<file path="src/rtl/debug_pkg.sv">
// Shared definitions for the debug controller: FSM states, halt cause codes
// and the production debounce length.
package debug_pkg;

    typedef enum logic [1:0] {
        ST_RUN  = 2'b00,
        ST_HALT = 2'b01,
        ST_STEP = 2'b10
    } state_t;

    typedef enum logic [1:0] {
        CAUSE_NONE  = 2'b00,
        CAUSE_DEBUG = 2'b01,
        CAUSE_BP    = 2'b10,
        CAUSE_KEY   = 2'b11
    } cause_t;

    // Key must be stable this many core cycles before a level change counts.
    localparam logic [19:0] DEBOUNCE_DEFAULT = 20'd500000;

    // Cause priority when several halt sources fire together:
    // debug trap first, then breakpoint, then key/host request.
    function automatic cause_t select_cause(input logic dbg, input logic bp);
        if (dbg) begin
            return CAUSE_DEBUG;
        end
        if (bp) begin
            return CAUSE_BP;
        end
        return CAUSE_KEY;
    endfunction

endpackage

</file>
<file path="src/rtl/key_debounce.sv">
// Push-button conditioning: 2-flop synchronizer, stability counter and a
// rising-edge detector producing one press pulse per debounced 0->1 change.
module key_debounce
    import debug_pkg::*;
#(
    parameter logic [19:0] DEBOUNCE_CYCLES = DEBOUNCE_DEFAULT
) (
    input  logic clk,
    input  logic rst,
    input  logic key,
    output logic level,
    output logic press
);

    logic        sync1_q, sync2_q;
    logic        level_q, level_d;
    logic        prev_q;
    logic [19:0] cnt_q, cnt_d;

    // Bring the raw asynchronous key into the clock domain.
    always_ff @(posedge clk or posedge rst) begin
        if (rst) begin
            sync1_q <= 1'b0;
            sync2_q <= 1'b0;
        end else begin
            sync1_q <= key;
            sync2_q <= sync1_q;
        end
    end

    // Count consecutive samples that disagree with the accepted level; any
    // agreeing sample restarts the count, so bounces never reach the limit.
    always_comb begin
        level_d = level_q;
        cnt_d   = '0;
        if (sync2_q != level_q) begin
            if (cnt_q == DEBOUNCE_CYCLES - 20'd1) begin
                level_d = sync2_q;
            end else begin
                cnt_d = cnt_q + 20'd1;
            end
        end
    end

    // Accepted level, counter and the delayed copy used for edge detection.
    always_ff @(posedge clk or posedge rst) begin
        if (rst) begin
            level_q <= 1'b0;
            cnt_q   <= '0;
            prev_q  <= 1'b0;
        end else begin
            level_q <= level_d;
            cnt_q   <= cnt_d;
            prev_q  <= level_q;
        end
    end

    assign level = level_q;
    assign press = level_q & ~prev_q;

endmodule

</file>
<file path="src/rtl/debug_ctrl.sv">
// Core debug controller: halts the pipeline on debug traps, PC breakpoints,
// host requests or the continue key, and resumes or single-steps on a press.
module debug_ctrl
    import debug_pkg::*;
#(
    parameter logic [19:0] DEBOUNCE_CYCLES = DEBOUNCE_DEFAULT,
    parameter int          NUM_BP          = 2
) (
    input  logic        clk,
    input  logic        rst,
    input  logic        continue_key,
    input  logic        step_mode,
    input  logic        is_debug,
    input  logic        halt_req,
    input  logic [63:0] pc,
    input  logic        bp_we,
    input  logic [1:0]  bp_sel,
    input  logic [63:0] bp_addr,
    input  logic        bp_valid,
    output logic        stall,
    output logic        halted,
    output logic [1:0]  halt_cause,
    output logic [31:0] retired
);

    state_t        state_q, state_d;
    cause_t        cause_q, cause_d;
    logic          mask_q, mask_d;
    logic [31:0]   retired_q, retired_d;
    logic [NUM_BP-1:0] bp_match;
    logic          bp_hit;
    logic          deb_level, deb_press;
    logic          key_press;
    logic          trigger;

    key_debounce #(
        .DEBOUNCE_CYCLES(DEBOUNCE_CYCLES)
    ) u_key (
        .clk  (clk),
        .rst  (rst),
        .key  (continue_key),
        .level(deb_level),
        .press(deb_press)
    );

    // A press only ever coincides with a high debounced level.
    assign key_press = deb_press & deb_level;

    genvar gi;
    generate
        for (gi = 0; gi < NUM_BP; gi++) begin : g_bp
            logic [63:0] addr_q;
            logic        valid_q;

            // Breakpoint register; a write lands at the edge, so the compare
            // in the write cycle still sees the previous contents.
            always_ff @(posedge clk or posedge rst) begin
                if (rst) begin
                    addr_q  <= '0;
                    valid_q <= 1'b0;
                end else if (bp_we && (bp_sel == 2'(gi))) begin
                    addr_q  <= bp_addr;
                    valid_q <= bp_valid;
                end
            end

            assign bp_match[gi] = valid_q && (pc == addr_q);
        end
    endgenerate

    assign bp_hit  = |bp_match;
    assign trigger = (is_debug | bp_hit | halt_req | key_press) & ~mask_q;

    // Next state, stall and halt cause; stall reacts to a trigger in the same
    // cycle so the offending instruction never retires.
    always_comb begin
        state_d = state_q;
        cause_d = cause_q;
        mask_d  = 1'b0;
        stall   = 1'b0;
        halted  = 1'b0;
        case (state_q)
            ST_RUN: begin
                stall = trigger;
                if (trigger) begin
                    state_d = ST_HALT;
                    cause_d = select_cause(is_debug, bp_hit);
                end
            end
            ST_HALT: begin
                stall  = 1'b1;
                halted = 1'b1;
                if (key_press) begin
                    state_d = step_mode ? ST_STEP : ST_RUN;
                    cause_d = CAUSE_NONE;
                    mask_d  = 1'b1;
                end
            end
            ST_STEP: begin
                state_d = ST_HALT;
                cause_d = CAUSE_KEY;
            end
            default: begin
                state_d = ST_RUN;
                cause_d = CAUSE_NONE;
            end
        endcase
    end

    assign retired_d = stall ? retired_q : retired_q + 32'd1;

    // State, cause, one-cycle resume mask and the retired-instruction counter.
    always_ff @(posedge clk or posedge rst) begin
        if (rst) begin
            state_q   <= ST_RUN;
            cause_q   <= CAUSE_NONE;
            mask_q    <= 1'b0;
            retired_q <= '0;
        end else begin
            state_q   <= state_d;
            cause_q   <= cause_d;
            mask_q    <= mask_d;
            retired_q <= retired_d;
        end
    end

    assign halt_cause = cause_q;
    assign retired    = retired_q;

endmodule

</file>
<file path="config.mk">
export PLATFORM = asap7
export DESIGN_NAME = debug_ctrl
export DESIGN_NICKNAME = d
export VERILOG_FILES = /design/src/rtl/debug_pkg.sv /design/src/rtl/key_debounce.sv /design/src/rtl/debug_ctrl.sv
export SDC_FILE = /design/constraint.sdc
export NUM_CORES = 1
export LEC_CHECK = 0
export BUFFER_PORTS_ARGS = -buffer_cell BUFx3_ASAP7_75t_R
export CORE_MARGIN = 1
export CORE_UTILIZATION = 61
export CORNER = TC
export CTS_CLUSTER_SIZE = 28
export DETAILED_ROUTE_END_ITERATION = 8
export PLACE_DENSITY = 0.91
export SYNTH_ARGS = -nofsm -noshare
export SYNTH_HDL_FRONTEND = slang
export SYNTH_SLANG_ARGS = --single-unit
</file>
<file path="constraint.sdc">
# times in ps, capacitances in fF
create_clock -name clk -period 1085 [get_ports clk]
set_clock_uncertainty 10 [all_clocks]
set_input_delay 54.25 -clock clk [delete_from_list [all_inputs] [get_ports clk]]
set_output_delay 54.25 -clock clk [all_outputs]
set_load 0.5 [all_outputs]
</file>
Yosys cells after proc, flatten, opt, wreduce, memory -nomap -nowiden
Cells that the tools add are included.
{"block": "totals", "register_bits": 191, "in_bits": 138, "output_inout_bits": 36, "wordCells": 65}
{"block": "classes", "addsub": 2, "eq_ne": 9, "muxes": 24, "n_bitwise": 8, "n_reduce_logical": 9}
{"op": "$eq A64 B64 Y1", "n": 2}
{"op": "$mux W20", "n": 2}
{"op": "$add A32 B1 Y32 const B", "n": 1}
{"op": "$add A20 B1 Y20 const B", "n": 1}
{"op": "$eq A20 B19 Y1 const B", "n": 1}
{"op": "$mux W2", "n": 9}
{"op": "$pmux W2 S3", "n": 2}
{"op": "$mux W1", "n": 10}
{"op": "$eq A2 B1 Y1 const B", "n": 2}
{"op": "$logic_and A1 B1 Y1", "n": 4}
{"op": "$logic_not A2 Y1", "n": 2}
{"op": "$ne A2 B2 Y1 const B", "n": 2}
{"op": "$reduce_and A2 Y1", "n": 2}
{"op": "$and A1 B1 Y1", "n": 3}
{"op": "$or A1 B1 Y1", "n": 3}
{"op": "$eq A2 B2 Y1 const B", "n": 1}
{"op": "$not A1 Y1", "n": 2}
{"op": "$pmux W1 S2", "n": 1}
{"op": "$reduce_or A2 Y1", "n": 1}
{"op": "$ne A1 B1 Y1", "n": 1}

Logic depth before layout (Yosys ltp)
Gate-level depths: netlist of the first run.
{"block": "logic_depth", "depth_word": 16, "mapped_depth": 9, "depth_no_buf": 9}

Hierarchy
A second synthesis of the first run with hierarchy kept.
{"block": "hier_totals", "cells_unflattened": 920, "area_unflattened_um2": 149.168}
{"mod": "debug_ctrl", "n_inst": 1, "cells_each": 815, "area_per_inst_um2": 131.599, "seq_area_each_um2": 63.306}
{"mod": "key_debounce", "n_inst": 1, "cells_each": 105, "area_per_inst_um2": 17.569, "seq_area_each_um2": 9.098}

Least setup slack after synthesis of the first run
No wires, ideal clock.
{"block": "synth_timing", "path_type": "register -> register", "start": "register u_key.cnt_q[0]", "end": "register u_key.cnt_q[19]", "setup_ps": 18.8, "arrival_ps": 413.7, "required_ps": 1056.2, "slack_ps": 642.6, "stages_incl_launch_ff": 10, "path_buffers": 1, "synth_period_minus_slack_ps": 442.4, "path_cell_list": "DFFASRHQNx1 > OR5x1 > BUFx3 > OR5x1 > OR5x1 > OR4x1 > OR3x1 > OR2x2 > XNOR2x1 > AND2x2"}
{"block": "synth_via", "elab_chain_cells": 3, "elab_cells_between_ends": 4, "cone_classes": "1 x add/sub; 1 x eq/ne; 2 x mux"}
{"item": "from (decl)", "line_no": "key_debounce.sv:18", "source": "logic [19:0] cnt_q, cnt_d;"}
{"item": "from (signal assigned)", "line_no": "key_debounce.sv:53", "source": "cnt_q <= cnt_d;"}
{"item": "$add A20 B1 Y20 or $eq A20 B19 Y1 (tied branches)", "line_no": "key_debounce.sv:40, key_debounce.sv:37"}
{"item": "$mux W20 *", "line_no": "key_debounce.sv:37", "source": "if (cnt_q == DEBOUNCE_CYCLES - 20'd1) begin"}
{"item": "$mux W20 *", "line_no": "key_debounce.sv:36", "source": "if (sync2_q != level_q) begin"}
{"item": "net u_key.cnt_d[19]", "line_no": "key_debounce.sv:18"}
Mark *: on every way through the listed nets, which the timed path passes. The rest lies on a longest branch.
A chain may end at the register's enable or synchronous reset.

Final worst setup path of the first run
{"block": "layout_timing", "start": "register g_bp[1].addr_q[41]", "end": "output port stall"}
{"block": "layout_via", "elab_chain_cells": 8}
{"item": "from (decl)", "line_no": "debug_ctrl.sv:52", "source": "logic [63:0] addr_q;"}
{"item": "from (signal assigned)", "line_no": "debug_ctrl.sv:62", "source": "addr_q <= bp_addr;"}
{"item": "$eq A64 B64 Y1", "line_no": "debug_ctrl.sv:67", "source": "assign bp_match[gi] = valid_q && (pc == addr_q);"}
{"item": "$logic_and A1 B1 Y1", "line_no": "debug_ctrl.sv:67"}
{"item": "$reduce_or A2 Y1", "line_no": "debug_ctrl.sv:71", "source": "assign bp_hit = |bp_match;"}
{"item": "$or A1 B1 Y1 (3 in a row)", "line_no": "debug_ctrl.sv:72", "source": "assign trigger = (is_debug | bp_hit | halt_req | key_press) & ~mask_q;"}
{"item": "$and A1 B1 Y1", "line_no": "debug_ctrl.sv:72"}
{"item": "$pmux W1 S2", "line_no": "debug_ctrl.sv:82", "source": "case (state_q)"}
{"item": "to (decl)", "line_no": "debug_ctrl.sv:20", "source": "output logic stall,"}
No other way between the ends.

==> impl_results.html, run 1 <==
<table>
<tr><th>Metric</th><th>Value</th></tr>
<tr><th colspan="2">Drt</th></tr>
<tr><td>Average routed wire per standard cell</td><td>2.352 um</td></tr>
<tr><td>DR vias</td><td>11150</td></tr>
<tr><td>Length of the first detailed-routing pass in iterations</td><td>4</td></tr>
<tr><td>Count of antenna-violating nets left after detailed routing</td><td>0</td></tr>
<tr><td>Count of unresolved DRC violations after routing</td><td>0</td></tr>
<tr><td>Detail-routed via count per cell</td><td>7.302</td></tr>
<tr><td>Number of DRC violations after detailed-routing iteration 0</td><td>333</td></tr>
<tr><td>Overall routed net length</td><td>3592 um</td></tr>
<tr><th colspan="2">Timing</th></tr>
<tr><td>Worst hold slack</td><td>-1.615 ps</td></tr>
<tr><td>Total Neg Setup Slack</td><td>0 ps</td></tr>
<tr><td>Pins Over Slew Limit</td><td>58</td></tr>
<tr><td>Number of hold violations in the final report</td><td>1</td></tr>
<tr><td>Worst slew pin tran</td><td>399.6 ps</td></tr>
<tr><td>Portion of the clock cycle consumed by the worst path in the final layout</td><td>0.5329</td></tr>
<tr><td>Post-layout worst setup margin</td><td>506.9 ps</td></tr>
<tr><td>Final Critical Period</td><td>578.2 ps</td></tr>
<tr><td>Maximum frequency from static timing analysis</td><td>1730 MHz</td></tr>
<tr><td>Worst slew margin</td><td>-0.2487</td></tr>
<tr><td>Final setup fails</td><td>0</td></tr>
<tr><td>Setup repair after global routing missed its margin</td><td>no</td></tr>
<tr><th colspan="2">CTS</th></tr>
<tr><td>Worst-path clk slew</td><td>20 ps</td></tr>
<tr><td>Total clock sinks</td><td>191</td></tr>
<tr><td>CTS H-Tree Depth</td><td>4</td></tr>
<tr><td>Total clock buffers created by CTS</td><td>17</td></tr>
<tr><td>Clock tree root driver cell</td><td>BUFx4_ASAP7_75t_R</td></tr>
<tr><td>Clock tree from TritonCTS</td><td>done</td></tr>
<tr><td>Clock latency on the worst-skew pair</td><td>90 ps</td></tr>
<tr><td>Deepest clock path buffer count</td><td>2</td></tr>
<tr><td>Number of buffers inserted by post-CTS setup repair</td><td>0</td></tr>
<tr><th colspan="2">Critical path</th></tr>
<tr><td>Buffers and inverters on the worst path</td><td>2</td></tr>
<tr><td>Required @ worst endpoint</td><td>1021 ps</td></tr>
<tr><td>Cell mode on critical path</td><td>AND4x1_ASAP7_75t_R</td></tr>
<tr><td>Kind of critical path</td><td>reg -&gt; out</td></tr>
<tr><td>Data arrival at the endpoint of the critical path</td><td>514 ps</td></tr>
<tr><td>CP Capture Type</td><td>output port</td></tr>
<tr><td>Startpoint of the most critical setup path</td><td>g_bp[1].addr_q[41]$_DFFE_PP0P_</td></tr>
<tr><td>Kind of launch point of the worst setup path</td><td>register</td></tr>
<tr><td>Worst path max stage delay</td><td>68 ps</td></tr>
<tr><td>Biggest fanout along the worst timing path</td><td>27</td></tr>
<tr><td>Largest delay contributor family on the critical path</td><td>simple AND/OR/NAND/NOR gates</td></tr>
<tr><td>Launch instance of the worst register-to-register path</td><td>u_key.cnt_q[0]$_DFF_PP0_</td></tr>
<tr><td>Ordered cell list for the critical path</td><td>XOR2x2 -&gt; AND4x1 -&gt; AND5x1 -&gt; AND4x1 -&gt; AO221x1 -&gt; NAND2x1 -&gt; INVx1 -&gt; BUFx3</td></tr>
<tr><td>Library cell contributing the largest single delay on the critical path</td><td>DFFASRHQNx1_ASAP7_75t_R</td></tr>
<tr><th colspan="2">Placed design</th></tr>
<tr><td>DP Wirelength</td><td>2551 um</td></tr>
<tr><td>Port-buffer cells</td><td>173</td></tr>
<tr><td>Routability congestion estimate from global placement</td><td>0.5936</td></tr>
<tr><td>Placed Cells incl. Taps</td><td>1355</td></tr>
<tr><td>Pre-CTS setup slack</td><td>608.9 ps</td></tr>
<tr><th colspan="2">Finish</th></tr>
<tr><td>Final Instance Count excl. Fillers</td><td>1527</td></tr>
<tr><td>Fraction of final layout cells with drive strength greater than 1</td><td>0.4481</td></tr>
<tr><td>Signed area change from the synthesized netlist to the final layout</td><td>28.56%</td></tr>
<tr><td>Antenna Diode Count</td><td>0</td></tr>
<tr><td>End-of-flow core utilization</td><td>0.8013</td></tr>
<tr><td>Fin nets</td><td>1540</td></tr>
<tr><th colspan="2">Floorplan</th></tr>
<tr><td>Starting utilization of the core area</td><td>0.6232</td></tr>
<tr><td>Core Box Area</td><td>232.7 um^2</td></tr>
<tr><td>Rows</td><td>56</td></tr>
<tr><td>DIE HEIGHT</td><td>17.42 um</td></tr>
<tr><td>Die Outline Area</td><td>303.4 um^2</td></tr>
<tr><td>Die width</td><td>17.42 um</td></tr>
<tr><td>Number of top-level pins</td><td>174</td></tr>
<tr><th colspan="2">Yosys</th></tr>
<tr><td>Most frequently used flop master after synthesis</td><td>DFFASRHQNx1_ASAP7_75t_R</td></tr>
<tr><td>Yosys reg bits</td><td>191</td></tr>
<tr><td>Number of cells produced by synthesis</td><td>910</td></tr>
<tr><td>Post-synthesis cell type count</td><td>31</td></tr>
<tr><td>Yosys warning total</td><td>1</td></tr>
<tr><td>Area of the mapped netlist</td><td>145.0 um^2</td></tr>
<tr><td>Sequential share of the synthesized area</td><td>0.4992</td></tr>
<tr><td>Share of async-settable or async-resettable flops after synthesis</td><td>1.000</td></tr>
<tr><td>Mean cell area of the mapped netlist</td><td>0.1594 um^2</td></tr>
<tr><th colspan="2">Power</th></tr>
<tr><td>P_leak</td><td>138.5 nW</td></tr>
<tr><td>PwrDens</td><td>2832 nW/um^2</td></tr>
<tr><td>Total Power Consumption</td><td>0.5279 mW</td></tr>
<tr><td>Maximum vdd drop</td><td>1386 uV</td></tr>
<tr><th colspan="2">Run status</th></tr>
<tr><td>Violations in the final reports</td><td>hold timing, slew limit</td></tr>
<tr><td>Result of the run</td><td>finished with violations</td></tr>
<tr><th colspan="2">Global routing</th></tr>
<tr><td>Vias in the first global route</td><td>10100</td></tr>
<tr><td>GRT overflow</td><td>0</td></tr>
<tr><td>First-pass GRT wire length</td><td>5453 um</td></tr>
<tr><td>Total Routing Usage GR</td><td>0.1435</td></tr>
<tr><td>Pin count of the biggest net entering global routing</td><td>131</td></tr>
<tr><th colspan="2">Hold path</th></tr>
<tr><td>Path type of the worst min-delay path</td><td>in -&gt; async</td></tr>
<tr><th colspan="2">Run</th></tr>
<tr><td>Number of max-cap violations</td><td>0</td></tr>
</table>
## synth_stat cells, types with 8 or more instances
cell type,instances,area share
AOI22x1_ASAP7_75t_R,8,0.0080
OR2x2_ASAP7_75t_R,16,0.0097
NOR2x1_ASAP7_75t_R,16,0.0097
INVx1_ASAP7_75t_R,60,0.018
AND2x2_ASAP7_75t_R,10,0.0060
BUFx2_ASAP7_75t_R,32,0.016
OR4x1_ASAP7_75t_R,9,0.0063
AND4x1_ASAP7_75t_R,38,0.027
DFFASRHQNx1_ASAP7_75t_R,191,0.50
AND3x1_ASAP7_75t_R,32,0.019
XNOR2x2_ASAP7_75t_R,29,0.032
OA22x2_ASAP7_75t_R,8,0.0080
OR3x1_ASAP7_75t_R,13,0.0078
NAND2x1_ASAP7_75t_R,174,0.10
XOR2x2_ASAP7_75t_R,63,0.070
OA21x2_ASAP7_75t_R,148,0.10
OA211x2_ASAP7_75t_R,10,0.0080
## routing by layer
metal | track usage | wire length [um]
M7 | 0 | 0
M6 | 0 | 0
M5 | 0.04733 | 177
M4 | 0.04330 | 582
M3 | 0.2915 | 1770
M2 | 0.3250 | 1061
## worst min-delay path: stages
cell	delay, ps
BUFx2_ASAP7_75t_R	15
BUFx3_ASAP7_75t_R	18
INVx4_ASAP7_75t_R	55
## power breakdown
part | internal, mW | total, mW | switching [mW]
logic | 0.0774 | 0.129 | 0.0514
registers | 0.205 | 0.232 | 0.0267
clock network | 0.0803 | 0.167 | 0.0865
total | 0.363 | 0.528 | 0.165
## path summary, 6_finish.rpt
path	to	slack (ps)	cells after the start
worst max-delay path	stall	507	8
worst min-delay path	retired[3]$_DFFE_PP0N_	-2	3
worst max register to register	u_key.cnt_q[19]$_DFF_PP0_	610	8
worst min register to register	u_key.sync2_q$_DFF_PP0_	33	1
max in group asynchronous	u_key.cnt_q[5]$_DFF_PP0_	844	4
min in group clk	u_key.sync1_q$_DFF_PP0_	5	4
## cells in the final DEF (no fill, tap or decap), types with 7 or more instances in the layout
cell type                instances
OA211x2_ASAP7_75t_R             10
AND3x1_ASAP7_75t_R              32
OR5x1_ASAP7_75t_R                7
INVx1_ASAP7_75t_R               59
OA21x2_ASAP7_75t_R             148
AND4x1_ASAP7_75t_R              38
OA22x2_ASAP7_75t_R               8
OR3x1_ASAP7_75t_R               13
OR2x2_ASAP7_75t_R               16
BUFx2_ASAP7_75t_R              141
BUFx10_ASAP7_75t_R              17
OR4x1_ASAP7_75t_R                9
NOR2x1_ASAP7_75t_R              16
AOI21x1_ASAP7_75t_R              7
XNOR2x2_ASAP7_75t_R             29
XOR2x2_ASAP7_75t_R              63
DFFASRHQNx1_ASAP7_75t_R        191
BUFx3_ASAP7_75t_R              173
TIEHIx1_ASAP7_75t_R            191
NAND2x1_ASAP7_75t_R            174
AOI22x1_ASAP7_75t_R              8
AND2x2_ASAP7_75t_R              10
## cell type report
type	instances	area, um^2
fillers	860	46.25
flip-flops and latches	191	72.40
inverters	60	2.668
repair buffers	316	25.78
clock buffers	20	3.820
well taps	112	3.266
clock inverters	12	2.624
multi-input cells	625	67.53
tie cells	191	8.354
## what timing repair did
item,CTS,global route
hold buffers,137,3
gates resized for setup,0,0
endpoints found under the hold margin,139,5
## kinds of logic (layout without fill, tap and decap cells)
family                    after synthesis  in the layout  share of synthesized area
and+or+nand+nor                       323            323                     0.2032
buffers and inverters                  93            408                    0.03478
other                                   1            191                  0.0003016
xor gates and xnor gates               93             93                     0.1029
AOI/OAI and AO/OA                     209            209                     0.1595
DFF                                   191            191                     0.4992
## state kept, by name, indices dropped and copies added, names as in the netlist, 2 cells and up
name and count:
retired 32, state_q 2, g_bp.valid_q 2, g_bp.addr_q 128
u_key.cnt_q 20, halt_cause 2
## per-stage QoR
stage	instance area, um^2	hold WS (ps)
final	186.4	-1.615
after global routing	186.4	1.728
after CTS	186.2	0.1324
after detailed placement	169.8	37.59
after global placement	169.8	36.63
after floorplan	153.3	33.87
Power figures use the tool's default switching activity.
==> run 2, diff against run 1 <==
--- a/config.mk
+++ b/config.mk
@@ -7,11 +7,11 @@
 export LEC_CHECK = 0
 export BUFFER_PORTS_ARGS = -buffer_cell BUFx3_ASAP7_75t_R
 export CORE_MARGIN = 1
-export CORE_UTILIZATION = 61
+export CORE_UTILIZATION = 58
 export CORNER = TC
 export CTS_CLUSTER_SIZE = 28
 export DETAILED_ROUTE_END_ITERATION = 8
-export PLACE_DENSITY = 0.91
+export PLACE_DENSITY = 0.87
 export SYNTH_ARGS = -nofsm -noshare
 export SYNTH_HDL_FRONTEND = slang
 export SYNTH_SLANG_ARGS = --single-unit
==> constraint.sdc (replaced) <==
# times in ps, capacitances in fF
create_clock -name clk -period 560 [get_ports clk]
set_clock_uncertainty 10 [all_clocks]
set_input_delay 28 -clock clk [delete_from_list [all_inputs] [get_ports clk]]
set_output_delay 28 -clock clk [all_outputs]
set_load 0.5 [all_outputs]
==> impl_results.html, run 2 (synthesis gave the netlist of run 1 again) <==
<table>
<tr><th>Metric</th><th>Value</th></tr>
<tr><th colspan="2">Hold path</th></tr>
<tr><td>Path type of the worst min-delay path</td><td>in -&gt; reg</td></tr>
<tr><td>WHS Path Cells</td><td>5</td></tr>
<tr><td>Worst hold start</td><td>halt_req</td></tr>
<tr><th colspan="2">Critical path</th></tr>
<tr><td>Largest delay contributor family on the critical path</td><td>simple AND/OR/NAND/NOR gates</td></tr>
<tr><td>Kind of launch point of the worst setup path</td><td>register</td></tr>
<tr><td>Cell mode on critical path</td><td>AND4x1_ASAP7_75t_R</td></tr>
<tr><td>Destination of the critical timing path</td><td>stall</td></tr>
<tr><td>Library cell contributing the largest single delay on the critical path</td><td>DFFASRHQNx1_ASAP7_75t_R</td></tr>
<tr><td>CP Capture Type</td><td>output port</td></tr>
<tr><td>Kind of critical path</td><td>reg -&gt; out</td></tr>
<tr><td>R2R cell count</td><td>8 (unchanged)</td></tr>
<tr><td>Ordered cell list for the critical path</td><td>XOR2x2 -&gt; AND4x1 -&gt; AND4x1 -&gt; AND4x1 -&gt; AO221x1 -&gt; NAND2x1 -&gt; INVx1 -&gt; BUFx3</td></tr>
<tr><td>Startpoint of the most critical setup path</td><td>g_bp[0].addr_q[40]$_DFFE_PP0P_</td></tr>
<tr><td>Biggest fanout along the worst timing path</td><td>13 (-52%)</td></tr>
<tr><td>Launch instance of the worst register-to-register path</td><td>u_key.cnt_q[2]$_DFF_PP0_</td></tr>
<tr><td>Required @ worst endpoint</td><td>522 ps (-499 ps)</td></tr>
<tr><td>WP depth</td><td>8 (unchanged)</td></tr>
<tr><td>Buffers and inverters on the worst path</td><td>2 (unchanged)</td></tr>
<tr><td>Worst path max stage delay</td><td>71 ps (+3 ps)</td></tr>
<tr><td>Data arrival at the endpoint of the critical path</td><td>461 ps (-53 ps)</td></tr>
<tr><td>Worst reg2reg setup slack</td><td>96 ps (-513 ps)</td></tr>
<tr><td>Capturing point of the worst reg2reg path</td><td>u_key.cnt_q[19]$_DFF_PP0_</td></tr>
<tr><th colspan="2">Timing</th></tr>
<tr><td>Pins Over Slew Limit</td><td>37 (-36%)</td></tr>
<tr><td>Portion of the clock cycle consumed by the worst path in the final layout</td><td>0.8903</td></tr>
<tr><td>Final Critical Period</td><td>498.6 ps</td></tr>
<tr><td>Maximum frequency from static timing analysis</td><td>2006 MHz</td></tr>
<tr><td>Worst slew pin tran</td><td>339.2 ps (-60.40 ps)</td></tr>
<tr><td>Worst hold slack</td><td>3.703 ps (+5.318 ps)</td></tr>
<tr><td>Number of hold violations in the final report</td><td>0 (-1)</td></tr>
<tr><td>Final setup fails</td><td>0 (unchanged)</td></tr>
<tr><td>Setup repair after global routing missed its margin</td><td>no</td></tr>
<tr><td>Total Neg Setup Slack</td><td>0 ps (unchanged)</td></tr>
<tr><td>Post-layout worst setup margin</td><td>61.42 ps (-445.4 ps)</td></tr>
<tr><td>Worst slew margin</td><td>-0.05996 (+0.1887)</td></tr>
<tr><th colspan="2">Floorplan</th></tr>
<tr><td>Number of top-level pins</td><td>174 (unchanged)</td></tr>
<tr><td>DIE HEIGHT</td><td>17.81 um (+2.3%)</td></tr>
<tr><td>Die Outline Area</td><td>317.3 um^2 (+4.6%)</td></tr>
<tr><td>Core Box Area</td><td>246.9 um^2 (+6.1%)</td></tr>
<tr><td>Starting utilization of the core area</td><td>0.5873 (-0.03592)</td></tr>
<tr><td>Rows</td><td>58 (+3.6%)</td></tr>
<tr><td>Die width</td><td>17.81 um (+2.3%)</td></tr>
<tr><th colspan="2">CTS</th></tr>
<tr><td>CTS H-Tree Depth</td><td>4 (unchanged)</td></tr>
<tr><td>Clock tree from TritonCTS</td><td>done</td></tr>
<tr><td>Clock tree root driver cell</td><td>BUFx4_ASAP7_75t_R</td></tr>
<tr><td>Clock latency on the worst-skew pair</td><td>88 ps (-2 ps)</td></tr>
<tr><td>Total clock buffers created by CTS</td><td>17 (unchanged)</td></tr>
<tr><td>Number of buffers inserted by post-CTS setup repair</td><td>0 (unchanged)</td></tr>
<tr><td>Total clock sinks</td><td>191 (unchanged)</td></tr>
<tr><td>Deepest clock path buffer count</td><td>2 (unchanged)</td></tr>
<tr><td>Post-cts gate resize count</td><td>0 (unchanged)</td></tr>
<tr><td>Worst-path clk slew</td><td>19 ps (about the same)</td></tr>
<tr><th colspan="2">Run status</th></tr>
<tr><td>Violations in the final reports</td><td>slew limit</td></tr>
<tr><td>Result of the run</td><td>finished with violations</td></tr>
<tr><th colspan="2">Power</th></tr>
<tr><td>P_leak</td><td>148.8 nW (+7.5%)</td></tr>
<tr><td>PwrDens</td><td>5357 nW/um^2 (+89%)</td></tr>
<tr><td>Maximum vdd drop</td><td>2260 uV (+63%)</td></tr>
<tr><th colspan="2">Placed design</th></tr>
<tr><td>Placed standard-cell area</td><td>170.1 um^2 (+0.16%)</td></tr>
<tr><td>Routability congestion estimate from global placement</td><td>0.6229 (+4.9%)</td></tr>
<tr><td>DP Wirelength</td><td>2562 um (+0.40%)</td></tr>
<tr><td>Port-buffer cells</td><td>173 (unchanged)</td></tr>
<tr><td>Pre-CTS setup slack</td><td>102.0 ps (-506.9 ps)</td></tr>
<tr><th colspan="2">Finish</th></tr>
<tr><td>Finished layout cell area</td><td>195.9 um^2 (+5.1%)</td></tr>
<tr><td>Largest Register</td><td>g_bp.addr_q</td></tr>
<tr><td>Signed area change from the synthesized netlist to the final layout</td><td>35.09%</td></tr>
<tr><td>Fraction of final layout cells with drive strength greater than 1</td><td>0.4974 (+0.04937)</td></tr>
<tr><td>Flip-flop count of the largest register after layout</td><td>128 (unchanged)</td></tr>
<tr><td>Antenna Diode Count</td><td>0 (unchanged)</td></tr>
<tr><td>Fin nets</td><td>1680 (+9.1%)</td></tr>
<tr><td>Fill cells</td><td>1039 (+21%)</td></tr>
<tr><td>Most common library cell in the layout ignoring fill and taps</td><td>BUFx2_ASAP7_75t_R</td></tr>
<tr><td>End-of-flow core utilization</td><td>0.7934 (-0.007854)</td></tr>
<tr><td>Highest-count cells in the layout ignoring fill and taps</td><td>BUFx2_ASAP7_75t_R (280), DFFASRHQNx1_ASAP7_75t_R (191), TIEHIx1_ASAP7_75t_R (191)</td></tr>
<tr><th colspan="2">Global routing</th></tr>
<tr><td>Vias in the first global route</td><td>10850 (+7.4%)</td></tr>
<tr><td>Total Routing Usage GR</td><td>0.1417 (-0.001713)</td></tr>
<tr><td>GRT overflow</td><td>0 (unchanged)</td></tr>
<tr><td>First-pass GRT wire length</td><td>5718 um (+4.9%)</td></tr>
<tr><td>Pin count of the biggest net entering global routing</td><td>131 (unchanged)</td></tr>
<tr><th colspan="2">Drt</th></tr>
<tr><td>Count of antenna-violating nets left after detailed routing</td><td>0 (unchanged)</td></tr>
<tr><td>Count of unresolved DRC violations after routing</td><td>0 (unchanged)</td></tr>
<tr><td>Number of DRC violations after detailed-routing iteration 0</td><td>217 (-35%)</td></tr>
<tr><td>Overall routed net length</td><td>3741 um (+4.1%)</td></tr>
<tr><td>Length of the first detailed-routing pass in iterations</td><td>4 (unchanged)</td></tr>
<tr><td>Average routed wire per standard cell</td><td>2.240 um (-4.8%)</td></tr>
<tr><td>Detail-routed via count per cell</td><td>6.980 (-4.4%)</td></tr>
<tr><td>DR vias</td><td>11660 (+4.5%)</td></tr>
<tr><th colspan="2">Run</th></tr>
<tr><td>Number of max-cap violations</td><td>0 (unchanged)</td></tr>
</table>
-- run 2: worst min-delay path, cell delays in order --
cell,delay (ps)
BUFx3_ASAP7_75t_R,13
NOR3x1_ASAP7_75t_R,13
AO21x1_ASAP7_75t_R,31
OAI21x1_ASAP7_75t_R,19
AOI21x1_ASAP7_75t_R,10
-- run 2: per-stage QoR --
step | cells | total power [mW]
floorplan | 1100 | 0.6253
global placement | 1360 | 0.6794
detailed placement | 1360 | 0.6828
CTS | 1667 | 1.039
global route | 1670 | 1.072
finish | 1670 | 1.050
-- run 2: repair_timing --
item,in CTS,in global routing
hold buffers,276,3
hold endpoints to repair,220,3
setup endpoints to repair,0,0
-- run 2: routing by layer --
metal  vias up  part of all wire  routed length, um  GRT usage
M5           0             0.039                145    0.03739
M6           0                 0                  0          0
M3        1050              0.53               1991     0.3113
M2        6297              0.30               1114     0.3047
M4         150              0.13                488    0.03886
M7           -                 0                  0          0
M1        4160                 -                  -          -
-- run 2: power by group --
group	internal (mW)	switching [mW]	total, mW
Combinational	0.174	0.110	0.284
Clock	0.162	0.154	0.317
Sequential	0.398	0.0509	0.449
-- run 2: area by class of cell --
| class | instances | area, um^2 | share of cell area |
|---|---|---|---|
| tap | 116 | 3.383 | 0.01727 |
| clock buffer | 22 | 4.199 | 0.02143 |
| tie | 191 | 8.354 | 0.04264 |
| inverter | 60 | 2.683 | 0.01369 |
| timing repair buffer | 456 | 36.06 | 0.1840 |
| sequential | 191 | 72.40 | 0.3696 |
| clock inverter | 9 | 1.298 | 0.006624 |
| multi-input combinational | 625 | 67.53 | 0.3447 |
-- run 2: worst min-delay path by stage --
stage / endpoint / slack, ps
after detailed placement: u_key.sync1_q$_DFF_PP0_ / 22
final: halt_cause[0]$_DFFE_PP0P_ / 4
after CTS: halt_cause[0]$_DFFE_PP0P_ / 2
after global routing: g_bp[1].addr_q[13]$_DFFE_PP0P_ / 0.06
after floorplan: u_key.sync1_q$_DFF_PP0_ / 8
after global placement: u_key.sync1_q$_DFF_PP0_ / 22
==> run 3, diff against run 2 <==
--- a/config.mk
+++ b/config.mk
@@ -11,6 +11,7 @@
 export CORNER = TC
 export CTS_CLUSTER_SIZE = 28
 export DETAILED_ROUTE_END_ITERATION = 8
+export MAX_ROUTING_LAYER = M5
 export PLACE_DENSITY = 0.87
 export SYNTH_ARGS = -nofsm -noshare
 export SYNTH_HDL_FRONTEND = slang
==> impl_results.html, run 3 (synthesis gave the netlist of run 1 again) <==
<table>
<tr><th>Metric</th><th>Value</th></tr>
<tr><th colspan="2">Floorplan</th></tr>
<tr><td>DIE HEIGHT</td><td>17.81 um (unchanged)</td></tr>
<tr><td>Starting utilization of the core area</td><td>0.5873 (unchanged)</td></tr>
<tr><td>Number of top-level pins</td><td>174 (unchanged)</td></tr>
<tr><td>Die width</td><td>17.81 um (unchanged)</td></tr>
<tr><td>Die Outline Area</td><td>317.3 um^2 (unchanged)</td></tr>
<tr><td>Rows</td><td>58 (unchanged)</td></tr>
<tr><td>Core Box Area</td><td>246.9 um^2 (unchanged)</td></tr>
<tr><th colspan="2">Timing</th></tr>
<tr><td>Final Critical Period</td><td>501.5 ps (+2.899 ps)</td></tr>
<tr><td>Setup repair after global routing missed its margin</td><td>no</td></tr>
<tr><td>Final setup fails</td><td>0 (unchanged)</td></tr>
<tr><td>Maximum frequency from static timing analysis</td><td>1994 MHz (-0.58%)</td></tr>
<tr><td>Total Neg Setup Slack</td><td>0 ps (unchanged)</td></tr>
<tr><td>Worst slew pin tran</td><td>367.4 ps (+28.25 ps)</td></tr>
<tr><td>Number of hold violations in the final report</td><td>0 (unchanged)</td></tr>
<tr><td>Worst hold slack</td><td>2.057 ps (-1.646 ps)</td></tr>
<tr><td>Worst slew margin</td><td>-0.1483 (-0.08829)</td></tr>
<tr><td>Pins Over Slew Limit</td><td>62 (+68%)</td></tr>
<tr><td>Portion of the clock cycle consumed by the worst path in the final layout</td><td>0.8955 (+0.005178)</td></tr>
<tr><th colspan="2">Drt</th></tr>
<tr><td>Overall routed net length</td><td>3706 um (-0.94%)</td></tr>
<tr><td>DR vias</td><td>11500 (-1.3%)</td></tr>
<tr><td>Number of DRC violations after detailed-routing iteration 0</td><td>281 (+29%)</td></tr>
<tr><td>Length of the first detailed-routing pass in iterations</td><td>4 (unchanged)</td></tr>
<tr><td>Count of antenna-violating nets left after detailed routing</td><td>0 (unchanged)</td></tr>
<tr><td>Average routed wire per standard cell</td><td>2.215 um (-1.1%)</td></tr>
<tr><td>Detail-routed via count per cell</td><td>6.875 (-1.5%)</td></tr>
<tr><td>Count of unresolved DRC violations after routing</td><td>0 (unchanged)</td></tr>
<tr><th colspan="2">CTS</th></tr>
<tr><td>CTS H-Tree Depth</td><td>4 (unchanged)</td></tr>
<tr><td>Clock latency on the worst-skew pair</td><td>88 ps (about the same)</td></tr>
<tr><td>Deepest clock path buffer count</td><td>2 (unchanged)</td></tr>
<tr><td>Clock tree from TritonCTS</td><td>done</td></tr>
<tr><td>Total clock buffers created by CTS</td><td>17 (unchanged)</td></tr>
<tr><td>Clock tree root driver cell</td><td>BUFx4_ASAP7_75t_R</td></tr>
<tr><td>Worst-path clk slew</td><td>21 ps (+2 ps)</td></tr>
<tr><td>Total clock sinks</td><td>191 (unchanged)</td></tr>
<tr><th colspan="2">Critical path</th></tr>
<tr><td>Biggest fanout along the worst timing path</td><td>13 (unchanged)</td></tr>
<tr><td>Kind of launch point of the worst setup path</td><td>register</td></tr>
<tr><td>Worst path max stage delay</td><td>69 ps (-2 ps)</td></tr>
<tr><td>Cell mode on critical path</td><td>AND4x1_ASAP7_75t_R</td></tr>
<tr><td>Largest delay contributor family on the critical path</td><td>simple AND/OR/NAND/NOR gates</td></tr>
<tr><td>Ordered cell list for the critical path</td><td>XOR2x2 -&gt; AND4x1 -&gt; AND5x1 -&gt; AND4x1 -&gt; AO221x1 -&gt; NAND2x1 -&gt; INVx1 -&gt; BUFx3</td></tr>
<tr><td>Data arrival at the endpoint of the critical path</td><td>463 ps (+3 ps)</td></tr>
<tr><td>Buffers and inverters on the worst path</td><td>2 (unchanged)</td></tr>
<tr><td>Library cell contributing the largest single delay on the critical path</td><td>DFFASRHQNx1_ASAP7_75t_R</td></tr>
<tr><td>Required @ worst endpoint</td><td>522 ps (about the same)</td></tr>
<tr><td>Kind of critical path</td><td>reg -&gt; out</td></tr>
<tr><td>CP Capture Type</td><td>output port</td></tr>
<tr><th colspan="2">Global routing</th></tr>
<tr><td>Vias in the first global route</td><td>10630 (-2.0%)</td></tr>
<tr><td>First-pass GRT wire length</td><td>5605 um (-2.0%)</td></tr>
<tr><td>GRT overflow</td><td>0 (unchanged)</td></tr>
<tr><td>Total Routing Usage GR</td><td>0.1825 (+0.04079)</td></tr>
<tr><td>Pin count of the biggest net entering global routing</td><td>131 (unchanged)</td></tr>
<tr><th colspan="2">Power</th></tr>
<tr><td>Maximum vdd drop</td><td>2613 uV (+16%)</td></tr>
<tr><td>PwrDens</td><td>5353 nW/um^2 (about the same)</td></tr>
<tr><td>Total Power Consumption</td><td>1.049 mW (about the same)</td></tr>
<tr><td>P_leak</td><td>149.1 nW (+0.19%)</td></tr>
<tr><th colspan="2">Placed design</th></tr>
<tr><td>Routability congestion estimate from global placement</td><td>0.7048 (+13%)</td></tr>
<tr><td>Port-buffer cells</td><td>173 (unchanged)</td></tr>
<tr><td>Placed Cells incl. Taps</td><td>1360 (unchanged)</td></tr>
<tr><td>DP Wirelength</td><td>2535 um (-1.0%)</td></tr>
<tr><th colspan="2">Finish</th></tr>
<tr><td>Final Instance Count excl. Fillers</td><td>1673 (+0.18%)</td></tr>
<tr><td>Largest Register</td><td>g_bp.addr_q</td></tr>
<tr><td>Fill cells</td><td>1034 (-0.48%)</td></tr>
<tr><td>Fraction of final layout cells with drive strength greater than 1</td><td>0.4984 (+0.0009684)</td></tr>
<tr><td>Most common library cell in the layout ignoring fill and taps</td><td>BUFx2_ASAP7_75t_R</td></tr>
<tr><td>Antenna Diode Count</td><td>0 (unchanged)</td></tr>
<tr><td>Fin nets</td><td>1682 (+0.12%)</td></tr>
<tr><td>End-of-flow core utilization</td><td>0.7936 (about the same)</td></tr>
<tr><td>Highest-count cells in the layout ignoring fill and taps</td><td>BUFx2_ASAP7_75t_R (283), DFFASRHQNx1_ASAP7_75t_R (191), TIEHIx1_ASAP7_75t_R (191)</td></tr>
<tr><td>Flip-flop count of the largest register after layout</td><td>128 (unchanged)</td></tr>
<tr><td>Signed area change from the synthesized netlist to the final layout</td><td>35.12% (about the same)</td></tr>
<tr><th colspan="2">Run</th></tr>
<tr><td>Number of max-cap violations</td><td>0 (unchanged)</td></tr>
<tr><th colspan="2">Run status</th></tr>
<tr><td>Result of the run</td><td>finished with violations</td></tr>
<tr><td>Violations in the final reports</td><td>slew limit</td></tr>
<tr><th colspan="2">Hold path</th></tr>
<tr><td>Path type of the worst min-delay path</td><td>in -&gt; reg</td></tr>
</table>
-- run 3: cell count changes in the layout (fill, tap and decap cells not counted) --
cell	before	now
BUFx10_ASAP7_75t_R	19	20
BUFx2_ASAP7_75t_R	280	283
BUFx8_ASAP7_75t_R	2	1
CKINVDCx5p33_ASAP7_75t_R	2	1
INVx6_ASAP7_75t_R	1	2
-- run 3: path summary, 6_finish.rpt --
| kind | start | end | slack (ps) | cells after the start |
|---|---|---|---|---|
| max | g_bp[1].addr_q[13]$_DFFE_PP0P_ | stall | 59 | 8 |
| min | bp_addr[17] | g_bp[0].addr_q[17]$_DFFE_PP0P_ | 2 | 5 |
| max reg2reg | u_key.cnt_q[0]$_DFF_PP0_ | u_key.cnt_q[19]$_DFF_PP0_ | 92 | 8 |
| min reg2reg | u_key.sync1_q$_DFF_PP0_ | u_key.sync2_q$_DFF_PP0_ | 37 | 1 |
| max in group asynchronous | rst | g_bp[0].addr_q[22]$_DFFE_PP0P_ | 406 | 7 |
| min in group asynchronous | rst | retired[12]$_DFFE_PP0N_ | 4 | 6 |
-- run 3: metal layers --
| layer | track usage | vias to the layer above | routed length, um |
|---|---|---|---|
| M1 | - | 4165 | - |
| M2 | 0.3002 | 6197 | 1124 |
| M3 | 0.2977 | 988 | 1912 |
| M4 | 0.03348 | 152 | 460 |
| M5 | 0.05483 | 0 | 209 |
| M6 | - | 0 | 0 |
| M7 | - | - | 0 |
-- run 3: cell type report --
class | instances | area (um^2) | area share
clock inverters | 9 | 1.094 | 0.005580
inverters | 60 | 2.683 | 0.01369
tie cells | 191 | 8.354 | 0.04263
multi-input cells | 625 | 67.53 | 0.3446
repair buffers | 458 | 36.30 | 0.1853
flip-flops and latches | 191 | 72.40 | 0.3695
clock buffers | 23 | 4.199 | 0.02143
well taps | 116 | 3.383 | 0.01726
-- run 3: what timing repair did --
action / in CTS / in global routing
endpoints found under the hold margin: 204 / 4
setup buffers: 0 / 0
endpoints found under the setup margin: 0 / 0
hold buffers: 277 / 4
-- run 3: worst reg2reg max path: stages, from the launching register on --
cell,delay (ps)
DFFASRHQNx1_ASAP7_75t_R,78
OR5x1_ASAP7_75t_R,69
OR5x1_ASAP7_75t_R,68
OR5x1_ASAP7_75t_R,66
OR4x1_ASAP7_75t_R,54
OR3x1_ASAP7_75t_R,41
OR2x2_ASAP7_75t_R,31
XNOR2x1_ASAP7_75t_R,13
AND2x2_ASAP7_75t_R,21
-- run 3: per-stage QoR --
| stage | area [um^2] | worst slack, ps |
|---|---|---|
| after detailed placement | 170.1 | 100.5 |
| final | 196.0 | 58.52 |
| after global placement | 170.1 | 107.4 |
| after global routing | 196.0 | 48.99 |
| after CTS | 195.7 | 63.90 |
| after floorplan | 153.4 | 117.6 |
-- run 3: power by group --
part	switching (mW)	total (mW)	internal, mW
clock	0.155	0.317	0.162
combinational	0.108	0.283	0.174
sequential	0.0512	0.449	0.398
